File: src/rtl/store_align_if.sv
// Store request / data-memory write bundle for store_align.
// The slave modport is the store aligner itself; master is the side that
// issues store requests and owns the memory's write-ready.
interface store_align_if;
  logic        req_valid;
  logic        req_ready;
  logic [31:0] req_addr;
  logic [31:0] req_data;
  logic [1:0]  req_size;
  logic        mem_wvalid;
  logic        mem_wready;
  logic [31:0] mem_addr;
  logic [31:0] mem_wdata;
  logic [3:0]  mem_be;
  logic        done;
  logic        err;

  modport slave (
    input  req_valid, req_addr, req_data, req_size, mem_wready,
    output req_ready, mem_wvalid, mem_addr, mem_wdata, mem_be, done, err
  );

  modport master (
    output req_valid, req_addr, req_data, req_size, mem_wready,
    input  req_ready, mem_wvalid, mem_addr, mem_wdata, mem_be, done, err
  );
endinterface

File: src/rtl/store_align.sv
// Store-side aligner: narrows a register value to byte/half/word, shifts it
// onto little-endian byte lanes and issues one or two word-aligned write
// beats with byte enables. Misaligned stores that cross a word boundary
// are split into a second beat at the next word address (wrapping at 2^32).
module store_align (
  input  logic          clk,
  input  logic          reset,
  store_align_if.slave  bus
);

  typedef enum logic [1:0] {
    IDLE  = 2'd0,
    BEAT0 = 2'd1,
    BEAT1 = 2'd2
  } state_t;

  state_t      state_reg, state_next;
  logic        mem_wvalid_reg, mem_wvalid_next;
  logic [31:0] mem_addr_reg, mem_addr_next;
  logic [31:0] mem_wdata_reg, mem_wdata_next;
  logic [3:0]  mem_be_reg, mem_be_next;
  logic        done_reg, done_next;
  logic        err_reg, err_next;

  // Second-beat fields are derived at accept time from the latched request
  // so that the BEAT0->BEAT1 transition is just a register copy.
  logic [31:0] b1_addr_reg, b1_addr_next;
  logic [31:0] b1_wdata_reg, b1_wdata_next;
  logic [3:0]  b1_be_reg, b1_be_next;

  logic [71:0] req_lanes;
  logic [31:0] req_word_addr;

  // Place the access on an 8-lane (two-word) window starting at the word
  // address: the low 4 lanes form beat 0 and the high 4 lanes form beat 1.
  // Returns {be_wide[7:0], wdata_wide[63:0]}.
  function automatic logic [71:0] lanes(input logic [1:0]  o,
                                        input logic [31:0] data,
                                        input logic [1:0]  size);
    logic [7:0]  be_base;
    logic [63:0] d_base;
    case (size)
      2'b00:   begin be_base = 8'h01; d_base = {56'd0, data[7:0]};  end
      2'b01:   begin be_base = 8'h03; d_base = {48'd0, data[15:0]}; end
      default: begin be_base = 8'h0F; d_base = {32'd0, data};       end
    endcase
    return {be_base << o, d_base << {o, 3'b000}};
  endfunction

  assign req_lanes     = lanes(bus.req_addr[1:0], bus.req_data, bus.req_size);
  assign req_word_addr = {bus.req_addr[31:2], 2'b00};

  assign bus.req_ready  = (state_reg == IDLE);
  assign bus.mem_wvalid = mem_wvalid_reg;
  assign bus.mem_addr   = mem_addr_reg;
  assign bus.mem_wdata  = mem_wdata_reg;
  assign bus.mem_be     = mem_be_reg;
  assign bus.done       = done_reg;
  assign bus.err        = err_reg;

  // State and all registered outputs; reset abandons any in-flight beat.
  always_ff @(posedge clk or posedge reset) begin
    if (reset) begin
      state_reg      <= IDLE;
      mem_wvalid_reg <= 1'b0;
      mem_addr_reg   <= 32'd0;
      mem_wdata_reg  <= 32'd0;
      mem_be_reg     <= 4'd0;
      done_reg       <= 1'b0;
      err_reg        <= 1'b0;
      b1_addr_reg    <= 32'd0;
      b1_wdata_reg   <= 32'd0;
      b1_be_reg      <= 4'd0;
    end else begin
      state_reg      <= state_next;
      mem_wvalid_reg <= mem_wvalid_next;
      mem_addr_reg   <= mem_addr_next;
      mem_wdata_reg  <= mem_wdata_next;
      mem_be_reg     <= mem_be_next;
      done_reg       <= done_next;
      err_reg        <= err_next;
      b1_addr_reg    <= b1_addr_next;
      b1_wdata_reg   <= b1_wdata_next;
      b1_be_reg      <= b1_be_next;
    end
  end

  // Next-state and next-output logic; everything holds unless a handshake
  // or an accept moves it.
  always_comb begin
    state_next      = state_reg;
    mem_wvalid_next = mem_wvalid_reg;
    mem_addr_next   = mem_addr_reg;
    mem_wdata_next  = mem_wdata_reg;
    mem_be_next     = mem_be_reg;
    done_next       = 1'b0;
    err_next        = 1'b0;
    b1_addr_next    = b1_addr_reg;
    b1_wdata_next   = b1_wdata_reg;
    b1_be_next      = b1_be_reg;

    case (state_reg)
      IDLE: begin
        if (bus.req_valid) begin
          if (bus.req_size == 2'b11) begin
            err_next = 1'b1;
          end else begin
            state_next      = BEAT0;
            mem_wvalid_next = 1'b1;
            mem_addr_next   = req_word_addr;
            mem_be_next     = req_lanes[67:64];
            mem_wdata_next  = req_lanes[31:0];
            b1_addr_next    = req_word_addr + 32'd4;
            b1_be_next      = req_lanes[71:68];
            b1_wdata_next   = req_lanes[63:32];
          end
        end
      end

      BEAT0: begin
        if (bus.mem_wready) begin
          if (b1_be_reg != 4'd0) begin
            state_next     = BEAT1;
            mem_addr_next  = b1_addr_reg;
            mem_be_next    = b1_be_reg;
            mem_wdata_next = b1_wdata_reg;
          end else begin
            state_next      = IDLE;
            mem_wvalid_next = 1'b0;
            mem_be_next     = 4'd0;
            mem_wdata_next  = 32'd0;
            done_next       = 1'b1;
          end
        end
      end

      BEAT1: begin
        if (bus.mem_wready) begin
          state_next      = IDLE;
          mem_wvalid_next = 1'b0;
          mem_be_next     = 4'd0;
          mem_wdata_next  = 32'd0;
          done_next       = 1'b1;
        end
      end

      default: begin
        state_next      = IDLE;
        mem_wvalid_next = 1'b0;
        mem_be_next     = 4'd0;
        mem_wdata_next  = 32'd0;
      end
    endcase
  end

endmodule

File: src/flat_wrapper.sv
// flat-port wrapper written by rule: the top's interface ports become plain ports
module store_align_flat 
  (clk, reset, bus_req_valid, bus_req_addr, bus_req_data, bus_req_size, bus_mem_wready, bus_req_ready, bus_mem_wvalid, bus_mem_addr, bus_mem_wdata, bus_mem_be, bus_done, bus_err);
  store_align_if bus_i ();
  input  logic clk;
  input  logic reset;
  input wire logic [$bits(bus_i.req_valid)-1:0] bus_req_valid;
  input wire logic [$bits(bus_i.req_addr)-1:0] bus_req_addr;
  input wire logic [$bits(bus_i.req_data)-1:0] bus_req_data;
  input wire logic [$bits(bus_i.req_size)-1:0] bus_req_size;
  input wire logic [$bits(bus_i.mem_wready)-1:0] bus_mem_wready;
  output wire logic [$bits(bus_i.req_ready)-1:0] bus_req_ready;
  output wire logic [$bits(bus_i.mem_wvalid)-1:0] bus_mem_wvalid;
  output wire logic [$bits(bus_i.mem_addr)-1:0] bus_mem_addr;
  output wire logic [$bits(bus_i.mem_wdata)-1:0] bus_mem_wdata;
  output wire logic [$bits(bus_i.mem_be)-1:0] bus_mem_be;
  output wire logic [$bits(bus_i.done)-1:0] bus_done;
  output wire logic [$bits(bus_i.err)-1:0] bus_err;
  assign bus_i.req_valid = bus_req_valid;
  assign bus_i.req_addr = bus_req_addr;
  assign bus_i.req_data = bus_req_data;
  assign bus_i.req_size = bus_req_size;
  assign bus_i.mem_wready = bus_mem_wready;
  assign bus_req_ready = bus_i.req_ready;
  assign bus_mem_wvalid = bus_i.mem_wvalid;
  assign bus_mem_addr = bus_i.mem_addr;
  assign bus_mem_wdata = bus_i.mem_wdata;
  assign bus_mem_be = bus_i.mem_be;
  assign bus_done = bus_i.done;
  assign bus_err = bus_i.err;
  store_align u_core (.clk(clk), .reset(reset), .bus(bus_i));
endmodule
File: config.mk
export PLATFORM = ihp-sg13g2
export DESIGN_NAME = store_align_flat
export DESIGN_NICKNAME = d
export VERILOG_FILES = /design/src/rtl/store_align_if.sv /design/src/rtl/store_align.sv /design/src/flat_wrapper.sv
export SDC_FILE = /design/constraint.sdc
export NUM_CORES = 1
export LEC_CHECK = 0
export ABC_AREA = 1
export BUFFER_PORTS_ARGS = -buffer_cell sg13g2_buf_2
export CAP_MARGIN = 0
export CORE_MARGIN = 30
export CORE_UTILIZATION = 53
export CTS_CLUSTER_DIAMETER = 60
export DETAILED_ROUTE_END_ITERATION = 8
export PLACE_DENSITY_LB_ADDON = 0.3
export SKIP_CTS_REPAIR_TIMING = 1
export SLEW_MARGIN = 25
export SYNTH_ARGS = -nofsm -noshare
export SYNTH_HDL_FRONTEND = slang
export SYNTH_SLANG_ARGS = --single-unit
File: constraint.sdc
create_clock -name clk -period 9.2 [get_ports clk]
set_clock_uncertainty 0.05 [all_clocks]
set_input_delay 1.84 -clock clk [delete_from_list [all_inputs] [get_ports clk]]
set_output_delay 1.84 -clock clk [all_outputs]
set_load 0.01 [all_outputs]
==> impl_metrics.py, run 1 <==
metrics = {
    "run_status": {
        "run_status": "finished with violations",
        "violations": "fanout limit",
    },
    "sta": {
        "max_clock_freq_mhz": 256,
        "slew_headroom_pct": 87.4,
        "final-max-slew-violation-count": 0,
        "rsz0062_at_grt": "false",
        "min_period_over_period_pct": 42.4,
        "finalHoldViolCount": 0,
        "drv_fanout": 1,
        "setup_tns_ns": 0,
        "worst_slew_pin_slew_ns": 0.315,
        "finalSetupViolations": 0,
        "min_period_ns": 3.90,
    },
    "power": {
        "p_sw_mw": 0.630,
        "p_int_mw": 1.82,
        "p_per_area_nw_per_um2": 168,
        "ir_drop_uv": 2250,
        "p_leak_nw": 555,
        "clock_power_share_pct": 29.3,
        "power_frac_comb_pct": 23.4,
        "power.total_mw": 2.45,
        "switching_share_pct": 25.7,
        "seq_power_share_pct": 47.3,
    },
    "cts": {
        "clkSinkCount": 128,
        "htree_levels": 5,
        "clk_pin_slew_worst_paths_ns": 0.02,
        "numCtsBuffers": 49,
        "clock_path_buffers": 3,
        "root_buffer": "buf_8",
        "cts_tree": "built",
        "clk_latency_ns": 0.37,
    },
    "cells_and_area": {
        "diodes": 0,
        "largest_reg_flops": 32,
        "layout.nets": 1082,
        "drive_gt1_share_pct": 19.3,
        "area_growth_pct": 26.0,
    },
    "placement": {
        "finalWeightedCongestion": 0.585,
        "hpwl_um": 21000,
        "io_buffers": 139,
    },
    "global_routing": {
        "grt_pass1_wl_um": 39900,
        "grt_max_degree": 17,
        "grt_util_all_layers_pct": 8.18,
        "antenna_found_initial": 0,
        "grt-ovfl-total": 0,
        "grt_pass1_vias": 6053,
    },
    "route": {
        "drtIter0Drc": 396,
        "wl_per_cell_um": 26.5,
        "drtPass1Iterations": 5,
        "finalWirelength_um": 26800,
        "drtAntennaViolNets": 0,
        "drcViolationCount": 0,
        "num_vias": 6050,
        "via_per_inst": 5.99,
    },
    "floorplanning": {
        "die_w_um": 208,
        "rows": 39,
        "start_util_pct": 53.3,
        "dieHeight_um": 208,
        "boundaryPins": 142,
        "core_um2": 21800,
        "dieArea_um2": 43300,
        "tap_cells": 0,
    },
    "synth": {
        "ys_seq_area_share_pct": 54.0,
        "synth_area_um2": 11600,
        "synth-seq-cells": 128,
        "syn-instance-count": 785,
        "synth_warnings": 1,
        "synth_cell_types": 24,
        "syn_area_per_cell_um2": 14.8,
    },
    "worst_hold_path": {
        "hold_path_depth": 2,
        "hold_class": "flop to flop",
    },
    "setup_path": {
        "critical_path_class": "input port to flop",
        "crit_required_ns": 9.39,
        "reg2regPathDepth": 14,
        "rr_endpoint": "u_core.bus.mem_addr[22]",
        "arrival_ns": 4.09,
        "rrSetupSlack_ns": 7.22,
        "cp-end-kind": "flop",
        "critPathMaxFanout": 4,
        "endpoint": "u_core.b1_addr_reg[28]",
        "timing.rr.start": "u_core.state_reg[1]",
        "startpoint": "bus_req_addr[2]",
        "cp-start-kind": "input port",
    },
    "flow_run": {
        "drv_cap": 0,
    },
}
## worst min path at each step
stage,start,end,slack [ns]
after floorplan,u_core.b1_wdata_reg[17],u_core.b1_wdata_reg[17],0.22
final,u_core.bus.mem_wdata[18],u_core.bus.mem_wdata[18],0.23
after global routing,u_core.b1_wdata_reg[13],u_core.b1_wdata_reg[13],0.25
after global placement,u_core.bus.mem_wdata[18],u_core.bus.mem_wdata[18],0.23
after detailed placement,u_core.bus.mem_wdata[5],u_core.bus.mem_wdata[5],0.23
after CTS,u_core.bus.mem_wdata[1],u_core.bus.mem_wdata[1],0.24
## layout make-up
class                           count  area [um2]
Multi-Input combinational cell    507        4430
Sequential cell                   128        6270
Clock buffer                       49        1500
Tie cell                            2        14.5
Timing Repair Buffer              223        1870
Inverter                          101         550
Fill cell                        1047        7150
## critical path, stage by stage
cell and delay (ns):
buf_2 0.08, nand2_2 0.09, nor3_2 0.10, nand4_1 0.22
nor3_2 0.13, nand4_1 0.30, nor3_2 0.22, nand3_1 0.25
nor3_2 0.19, nand3_1 0.22, nor2_1 0.13, nand2_1 0.09
nand2b_1 0.06, nand3_1 0.10, o21ai_1 0.06
## cells by family after synthesis
family	count (synthesis)	synth area share [%]
buffers and inverters	149	7.87
xor gates and xnor gates	7	0.874
DFF	128	54.0
and+or+nand+nor	263	17.7
AOI/OAI and AO/OA	237	19.5
other	1	0.0624
## power by group through the flow
stage | logic [mW] | registers (mW) | clock network, mW
after floorplan | 0.309 | 1.18 | 0
after global placement | 0.566 | 1.16 | 0
after detailed placement | 0.574 | 1.17 | 0
after CTS | 0.581 | 1.16 | 0.723
after global routing | 0.651 | 1.18 | 0.751
final | 0.573 | 1.16 | 0.719
## placed cells by master (no fill, tap or decap)
| master | instances |
|---|---|
| a21o_1 | 1 |
| a21oi_1 | 88 |
| a221oi_1 | 7 |
| a22oi_1 | 42 |
| and2_1 | 1 |
| buf_1 | 84 |
| buf_16 | 16 |
| buf_2 | 139 |
| buf_8 | 33 |
| dfrbpq_1 | 128 |
| inv_1 | 101 |
| nand2_1 | 120 |
| nand2_2 | 1 |
| nand2b_1 | 9 |
| nand3_1 | 21 |
| nand3b_1 | 2 |
| nand4_1 | 2 |
| nor2_1 | 88 |
| nor2b_1 | 1 |
| nor3_1 | 11 |
| nor3_2 | 5 |
| nor4_1 | 1 |
| o21ai_1 | 99 |
| or2_2 | 1 |
| tielo | 2 |
| xnor2_1 | 7 |
## synth_stat cells
cell type	n	share of area, %
a21o_1	1	0.11
a21oi_1	88	6.9
a221oi_1	7	0.87
a22oi_1	42	3.9
and2_1	1	0.078
buf_1	47	2.9
buf_8	1	0.20
dfrbpq_1	128	54
inv_1	101	4.7
nand2_1	120	7.5
nand2_2	1	0.094
nand2b_1	9	0.70
nand3_1	21	1.6
nand3b_1	2	0.22
nand4_1	2	0.19
nor2_1	88	5.5
nor2b_1	1	0.078
nor3_1	11	0.86
nor3_2	5	0.70
nor4_1	1	0.094
o21ai_1	99	7.7
or2_2	1	0.094
tielo	1	0.062
xnor2_1	7	0.87
## metrics by stage
stage / utilization [%] / area (um2) / std cells / hold WS, ns / worst slack [ns]
2_1_floorplan: - / 11600 / 786 / 0.218 / 4.91
3_3_place_gp: 60.3 / 13100 / 961 / 0.227 / 5.15
3_5_place_dp: 60.3 / 13100 / 961 / 0.232 / 5.00
4_1_cts: 67.2 / 14600 / 1010 / 0.239 / 5.32
5_1_grt: 67.2 / 14600 / 1010 / 0.251 / 5.03
6_report: 67.2 / 14600 / 1010 / 0.234 / 5.30
## per-layer routing
| layer | track usage [%] | routed length [um] |
|---|---|---|
| Metal5 | 0 | 0 |
| Metal4 | 0.475 | 1130 |
| Metal3 | 12.9 | 11900 |
| Metal2 | 20.2 | 13800 |
No activity file was read; power rests on OpenSTA's default activity.
==> run 2: changes to the inputs <==
- ABC_AREA: 1 -> 0
- clock period: 9.2 -> 3.96 ns (I/O delays scaled with it)
==> run 2 against run 1 <==
  * The flow still finishes with violations (fanout limit)
  * Area after synthesis increased by 2.6%
  * Worst setup slack got worse by 3.5 ns
  * Via count decreased by 5.0%
  * Sequential power increased by 130%
  * Die area increased by 1.8%
  * Global-route usage increased by 0.095 points
  * Combinational power increased by 150%
  * Synthesized cell count decreased by 14%
  * Critical endpoint is now u_core.b1_addr_reg[26]
  * First-iteration DRC count decreased by 3.8%
  * Highest routed layer unchanged
  * Largest cell class unchanged
  * Hold slack got worse by 0.0048 ns
  * Final area increased by 1.0%
==> impl_metrics.py, run 2 <==
metrics = {
    "run_status": {
        "run_status": "finished with violations",
        "violations": "fanout limit",
    },
    "global_routing": {
        "grt_pass1_wl_um": 41800,
        "grt_util_all_layers_pct": 8.27,
        "grt-ovfl-total": 0,
        "grt_pass1_vias": 5851,
        "grt_max_degree": 17,
        "antenna_found_initial": 0,
    },
    "synth": {
        "ys_top_cells_by_count": "dfrbpq_1 (128), o21ai_1 (123), nand2_1 (117)",
        "synth_cell_types": 30,
        "synth-seq-cells": 128,
        "synth_top_flop_cell": "dfrbpq_1",
        "ys_seq_area_share_pct": 52.6,
        "synth_area_um2": 11900,
        "synth_area_leaders": "dfrbpq_1 (53%), mux2_1 (11%), o21ai_1 (9.4%)",
        "syn-instance-count": 675,
        "synth_warnings": 1,
        "syn_area_per_cell_um2": 17.7,
        "yosys.area.top_type": "dfrbpq_1",
        "yosysMostFrequentCell": "dfrbpq_1",
        "synth.top_cell.area_share_pct": 52.6,
    },
    "sta": {
        "setup_tns_ns": 0,
        "drv_fanout": 1,
        "rsz0062_at_grt": "false",
        "slew_headroom_pct": 85.7,
        "min_period_over_period_pct": 54.0,
        "final-max-slew-violation-count": 0,
        "fin_ws_ns": 1.82,
        "worst_slew_pin_slew_ns": 0.358,
        "finalSetupViolations": 0,
        "finalHoldViolCount": 0,
        "min_period_ns": 2.14,
        "max_clock_freq_mhz": 468,
    },
    "cts": {
        "clk_pin_slew_worst_paths_ns": 0.02,
        "cts_tree": "built",
        "numCtsBuffers": 49,
        "clkSinkCount": 128,
        "root_buffer": "buf_8",
        "htree_levels": 5,
        "clk_latency_ns": 0.36,
        "clock_path_buffers": 3,
    },
    "setup_path": {
        "reg2regPathDepth": 8,
        "rr_endpoint": "u_core.b1_addr_reg[29]",
        "critical_path_class": "input port to flop",
        "rrSetupSlack_ns": 2.30,
        "timing.rr.start": "u_core.state_reg[0]",
        "critPathMaxFanout": 8,
        "crit_required_ns": 4.14,
        "arrival_ns": 2.32,
        "cp-end-kind": "flop",
        "cp-start-kind": "input port",
    },
    "worst_hold_path": {
        "hp-start": "u_core.b1_addr_reg[8]",
        "hold_class": "flop to flop",
        "min_to": "u_core.b1_addr_reg[8]",
        "hold_path_depth": 2,
    },
    "flow_run": {
        "drv_cap": 0,
    },
    "cells_and_area": {
        "drive_gt1_share_pct": 22.0,
        "fillers": 1045,
        "multiInputGateArea_um2": 5040,
        "diodes": 0,
        "layout_commonest_cell": "buf_2",
        "stdcell_area_um2": 14800,
        "area_growth_pct": 24.0,
        "finish.utilization_pct": 67.2,
        "final_cell_mix": "buf_2 (140), dfrbpq_1 (128), o21ai_1 (123)",
        "layout.nets": 958,
        "regArea_um2": 6270,
        "largest_reg_flops": 32,
    },
    "floorplanning": {
        "core_um2": 22000,
        "dieHeight_um": 210,
        "start_util_pct": 54.2,
        "boundaryPins": 142,
        "tap_cells": 0,
        "rows": 39,
        "dieArea_um2": 44100,
        "die_w_um": 210,
    },
    "route": {
        "num_vias": 5748,
        "finalWirelength_um": 28000,
        "drcViolationCount": 0,
        "drtAntennaViolNets": 0,
        "wl_per_cell_um": 31.6,
        "drtPass1Iterations": 4,
        "via_per_inst": 6.49,
        "drtIter0Drc": 381,
    },
    "placement": {
        "io_buffers": 139,
        "place_area_um2": 13300,
        "pre_cts_slack_ns": 1.45,
        "hpwl_um": 21600,
        "finalWeightedCongestion": 0.575,
    },
    "power": {
        "ir_drop_uv": 6850,
        "p_per_area_nw_per_um2": 392,
        "p_leak_nw": 564,
    },
}
## run 2: changes by cell type in the layout (fill, tap and decap cells not counted), moves of 7 or more
cell and delta:
nor2_1 -84, o21ai_1 +24, nand2b_1 -7, nand4_1 +7, and3_1 +9, mux2_1 +75
a22oi_1 -9, inv_1 -77, buf_1 -7, nor3_1 -7, xor2_1 +24, a21oi_1 -75
## run 2: final cells by class
type,instances,share of cell area (%)
tie,2,0.0982
inverter,24,0.883
timing repair buffer,217,12.4
sequential,128,42.4
clock buffer,49,10.2
multi-input combinational,466,34.1
## run 2: logic make-up (layout without fill, tap and decap cells)
kind of cell | count (synthesis) | count (layout) | share of synthesized area [%]
compound gates | 172 | 172 | 13.7
xor+xnor | 29 | 29 | 3.53
buf+inv | 80 | 290 | 5.08
flops | 128 | 128 | 52.6
mux | 76 | 76 | 11.6
other cells | 1 | 2 | 0.0609
simple gates | 189 | 189 | 13.5
## run 2: layer usage
layer	vias to the layer above	wire [um]	share of wire (%)	GRT usage, %
Metal1	2879	-	-	-
Metal2	2667	14200	51	20.7
Metal3	202	12400	44	13.0
Metal4	0	1370	4.9	0.127
Metal5	-	0	0	0
## run 2: how the worst max path moves through the flow
stage	from	slack (ns)	endpoint
floorplan	reset	0.72	u_core.b1_addr_reg[10]
global route	bus_req_addr[2]	1.73	u_core.b1_addr_reg[26]
CTS	bus_req_addr[2]	1.82	u_core.b1_addr_reg[26]
global placement	bus_req_addr[2]	1.54	u_core.b1_addr_reg[29]
finish	bus_req_addr[2]	1.82	u_core.b1_addr_reg[26]
detailed placement	bus_req_addr[2]	1.45	u_core.b1_addr_reg[26]
## run 2: report_power, final
part | total, mW | internal (mW) | switching (mW)
Clock | 1.67 | 1.19 | 0.476
Combinational | 1.41 | 0.676 | 0.730
Sequential | 2.72 | 2.53 | 0.194
Total | 5.80 | 4.40 | 1.40
## run 2: through the flow
step,hold WS (ns),cells,total power [mW]
3_3_place_gp,0.223,837,4.09
6_report,0.230,886,5.80
5_1_grt,0.238,886,6.06
4_1_cts,0.232,886,5.84
2_1_floorplan,0.212,676,3.60
3_5_place_dp,0.225,837,4.14
## run 2: critical path: stages
cell	delay, ns
buf_2	0.09
nand4_1	0.30
nor3_2	0.33
buf_1	0.22
buf_1	0.18
nand4_1	0.18
xor2_1	0.14
o21ai_1	0.09
==> run 3: changes to the inputs <==
- ABC_AREA: 0 -> 1
- CORE_UTILIZATION: 53 -> 50
- clock period: 3.96 -> 1.95 ns (I/O delays scaled with it)
==> run 3 against run 2 <==
  * The run still ends with fanout limit unresolved
  * Global-route usage decreased by 0.19 points
  * Power increased by 100%
  * Die area increased by 2.4%
  * Wire length decreased by 1.0%
  * Final cell count increased by 19%
  * Register-to-register slack got worse by 1.9 ns
  * Clock power increased by 100%
  * Critical path type unchanged
  * Largest cell class unchanged
  * Largest power group unchanged
==> impl_metrics.py, run 3 (synthesis gave the netlist of run 1 again) <==
metrics = {
    "route": {
        "drtAntennaViolNets": 0,
        "drt-metal2-wl_um": 14100,
        "drcViolationCount": 0,
        "via_per_inst": 6.03,
        "metal4_length_um": 1200,
        "finalWirelength_um": 27700,
        "drtIter0Drc": 409,
        "num_vias": 6358,
        "drtPass1Iterations": 4,
        "wl_per_cell_um": 26.2,
        "wl_metal3_um": 12400,
    },
    "global_routing": {
        "grt_pass1_vias": 6308,
        "grt_util_all_layers_pct": 8.08,
        "antenna_found_initial": 0,
        "grt_max_degree": 17,
        "grt_pass1_wl_um": 41600,
        "grt-ovfl-total": 0,
    },
    "cells_and_area": {
        "stdcell_area_um2": 15000,
        "drive_gt1_share_pct": 19.1,
        "area_growth_pct": 28.9,
        "largest_reg_flops": 32,
        "final_cell_mix": "buf_2 (144), dfrbpq_1 (128), buf_1 (123)",
        "layout.nets": 1127,
        "diodes": 0,
        "layout_commonest_cell": "buf_2",
    },
    "worst_hold_path": {
        "min_to": "u_core.state_reg[0]",
        "hold_path_depth": 2,
        "hold_class": "input port to flop",
        "hp-start": "bus_mem_wready",
    },
    "sta": {
        "finalSetupViolations": 0,
        "finalHoldViolCount": 0,
        "worst_slew_pin_slew_ns": 0.341,
        "drv_fanout": 1,
        "setup_tns_ns": 0,
        "min_period_ns": 1.82,
        "slew_headroom_pct": 86.4,
        "rsz0062_at_grt": "true",
        "max_clock_freq_mhz": 549,
        "min_period_over_period_pct": 93.4,
        "final-max-slew-violation-count": 0,
    },
    "setup_path": {
        "rrSetupSlack_ns": 0.37,
        "cp-end-kind": "flop",
        "arrival_ns": 2.02,
        "startpoint": "bus_req_addr[2]",
        "rr_endpoint": "u_core.bus.mem_wdata[15]",
        "reg2regPathDepth": 8,
        "crit_required_ns": 2.15,
        "timing.rr.start": "u_core.state_reg[0]",
        "cp-start-kind": "input port",
        "critical_path_class": "input port to flop",
        "critPathMaxFanout": 4,
    },
    "floorplanning": {
        "dieHeight_um": 212,
        "start_util_pct": 50.5,
        "tap_cells": 0,
        "rows": 40,
        "core_um2": 23000,
        "boundaryPins": 142,
        "die_w_um": 212,
        "dieArea_um2": 45100,
    },
    "cts": {
        "numCtsBuffers": 49,
        "clock_path_buffers": 3,
        "clk_latency_ns": 0.37,
        "root_buffer": "buf_8",
        "htree_levels": 5,
        "clkSinkCount": 128,
        "cts_tree": "built",
        "clk_pin_slew_worst_paths_ns": 0.02,
    },
    "power": {
        "power.total_mw": 11.7,
        "ir_drop_uv": 17600,
        "p_leak_nw": 602,
        "p_per_area_nw_per_um2": 778,
    },
    "placement": {
        "io_buffers": 139,
        "finalWeightedCongestion": 0.574,
        "place_area_um2": 13500,
        "hpwl_um": 21900,
    },
    "run_status": {
        "violations": "fanout limit",
        "run_status": "finished with violations",
    },
    "flow_run": {
        "drv_cap": 0,
    },
}
-- run 3: changes by cell type in the layout (fill, tap and decap cells not counted), sizes merged, moves of 11 or more --
cell	delta
o21ai	-24
buf	+51
nor3	+11
a21oi	+75
mux2	-76
inv	+77
xor2	-24
nor2	+82
-- run 3: final cells by class --
cell class,count,area [um2]
Fill cell,1166,8020
Tie cell,2,14.5
Inverter,101,552
Timing Repair Buffer,268,2210
Sequential cell,128,6270
Clock buffer,49,1500
Multi-Input combinational cell,507,4430
-- run 3: worst max-delay path, cell delays in order --
cell     delay, ns
buf_2         0.06
nand2_2       0.07
nor3_2        0.10
nand4_1       0.16
nor3_2        0.13
nand4_1       0.11
buf_2         0.11
nor3_2        0.09
nand3_1       0.12
nor3_2        0.11
nand3_1       0.16
nor3_2        0.15
nand2_1       0.10
nand2_1       0.05
nand3_1       0.06
nand2_1       0.04
-- run 3: how the worst max path moves through the flow --
stage	endpoint	slack (ns)
2_1_floorplan	u_core.b1_addr_reg[30]	-0.25
3_3_place_gp	u_core.b1_addr_reg[30]	-0.19
3_5_place_dp	u_core.b1_addr_reg[30]	-0.24
4_1_cts	u_core.b1_addr_reg[30]	0.14
5_1_grt	u_core.b1_addr_reg[31]	-0.03
6_report	u_core.b1_addr_reg[30]	0.13
-- run 3: per-layer routing --
layer	part of all wire [%]	track usage (%)
Metal3	45	12.8
Metal5	0	0
Metal2	51	20.0
Metal4	4.3	0.321
-- run 3: power by group --
part           internal, mW  switching, mW  total [mW]
logic                  1.07           1.71        2.78
registers              5.15          0.333        5.48
clock network          2.43          0.973        3.40
-- run 3: per-stage QoR --
stage,setup slack (ns),cells,hold WS [ns],util (%)
floorplan,-0.252,786,0.218,-
global placement,-0.192,1005,0.227,58.6
detailed placement,-0.237,1005,0.231,58.6
CTS,0.138,1054,0.141,65.1
global route,-0.0282,1055,0.131,65.1
finish,0.128,1055,0.153,65.1
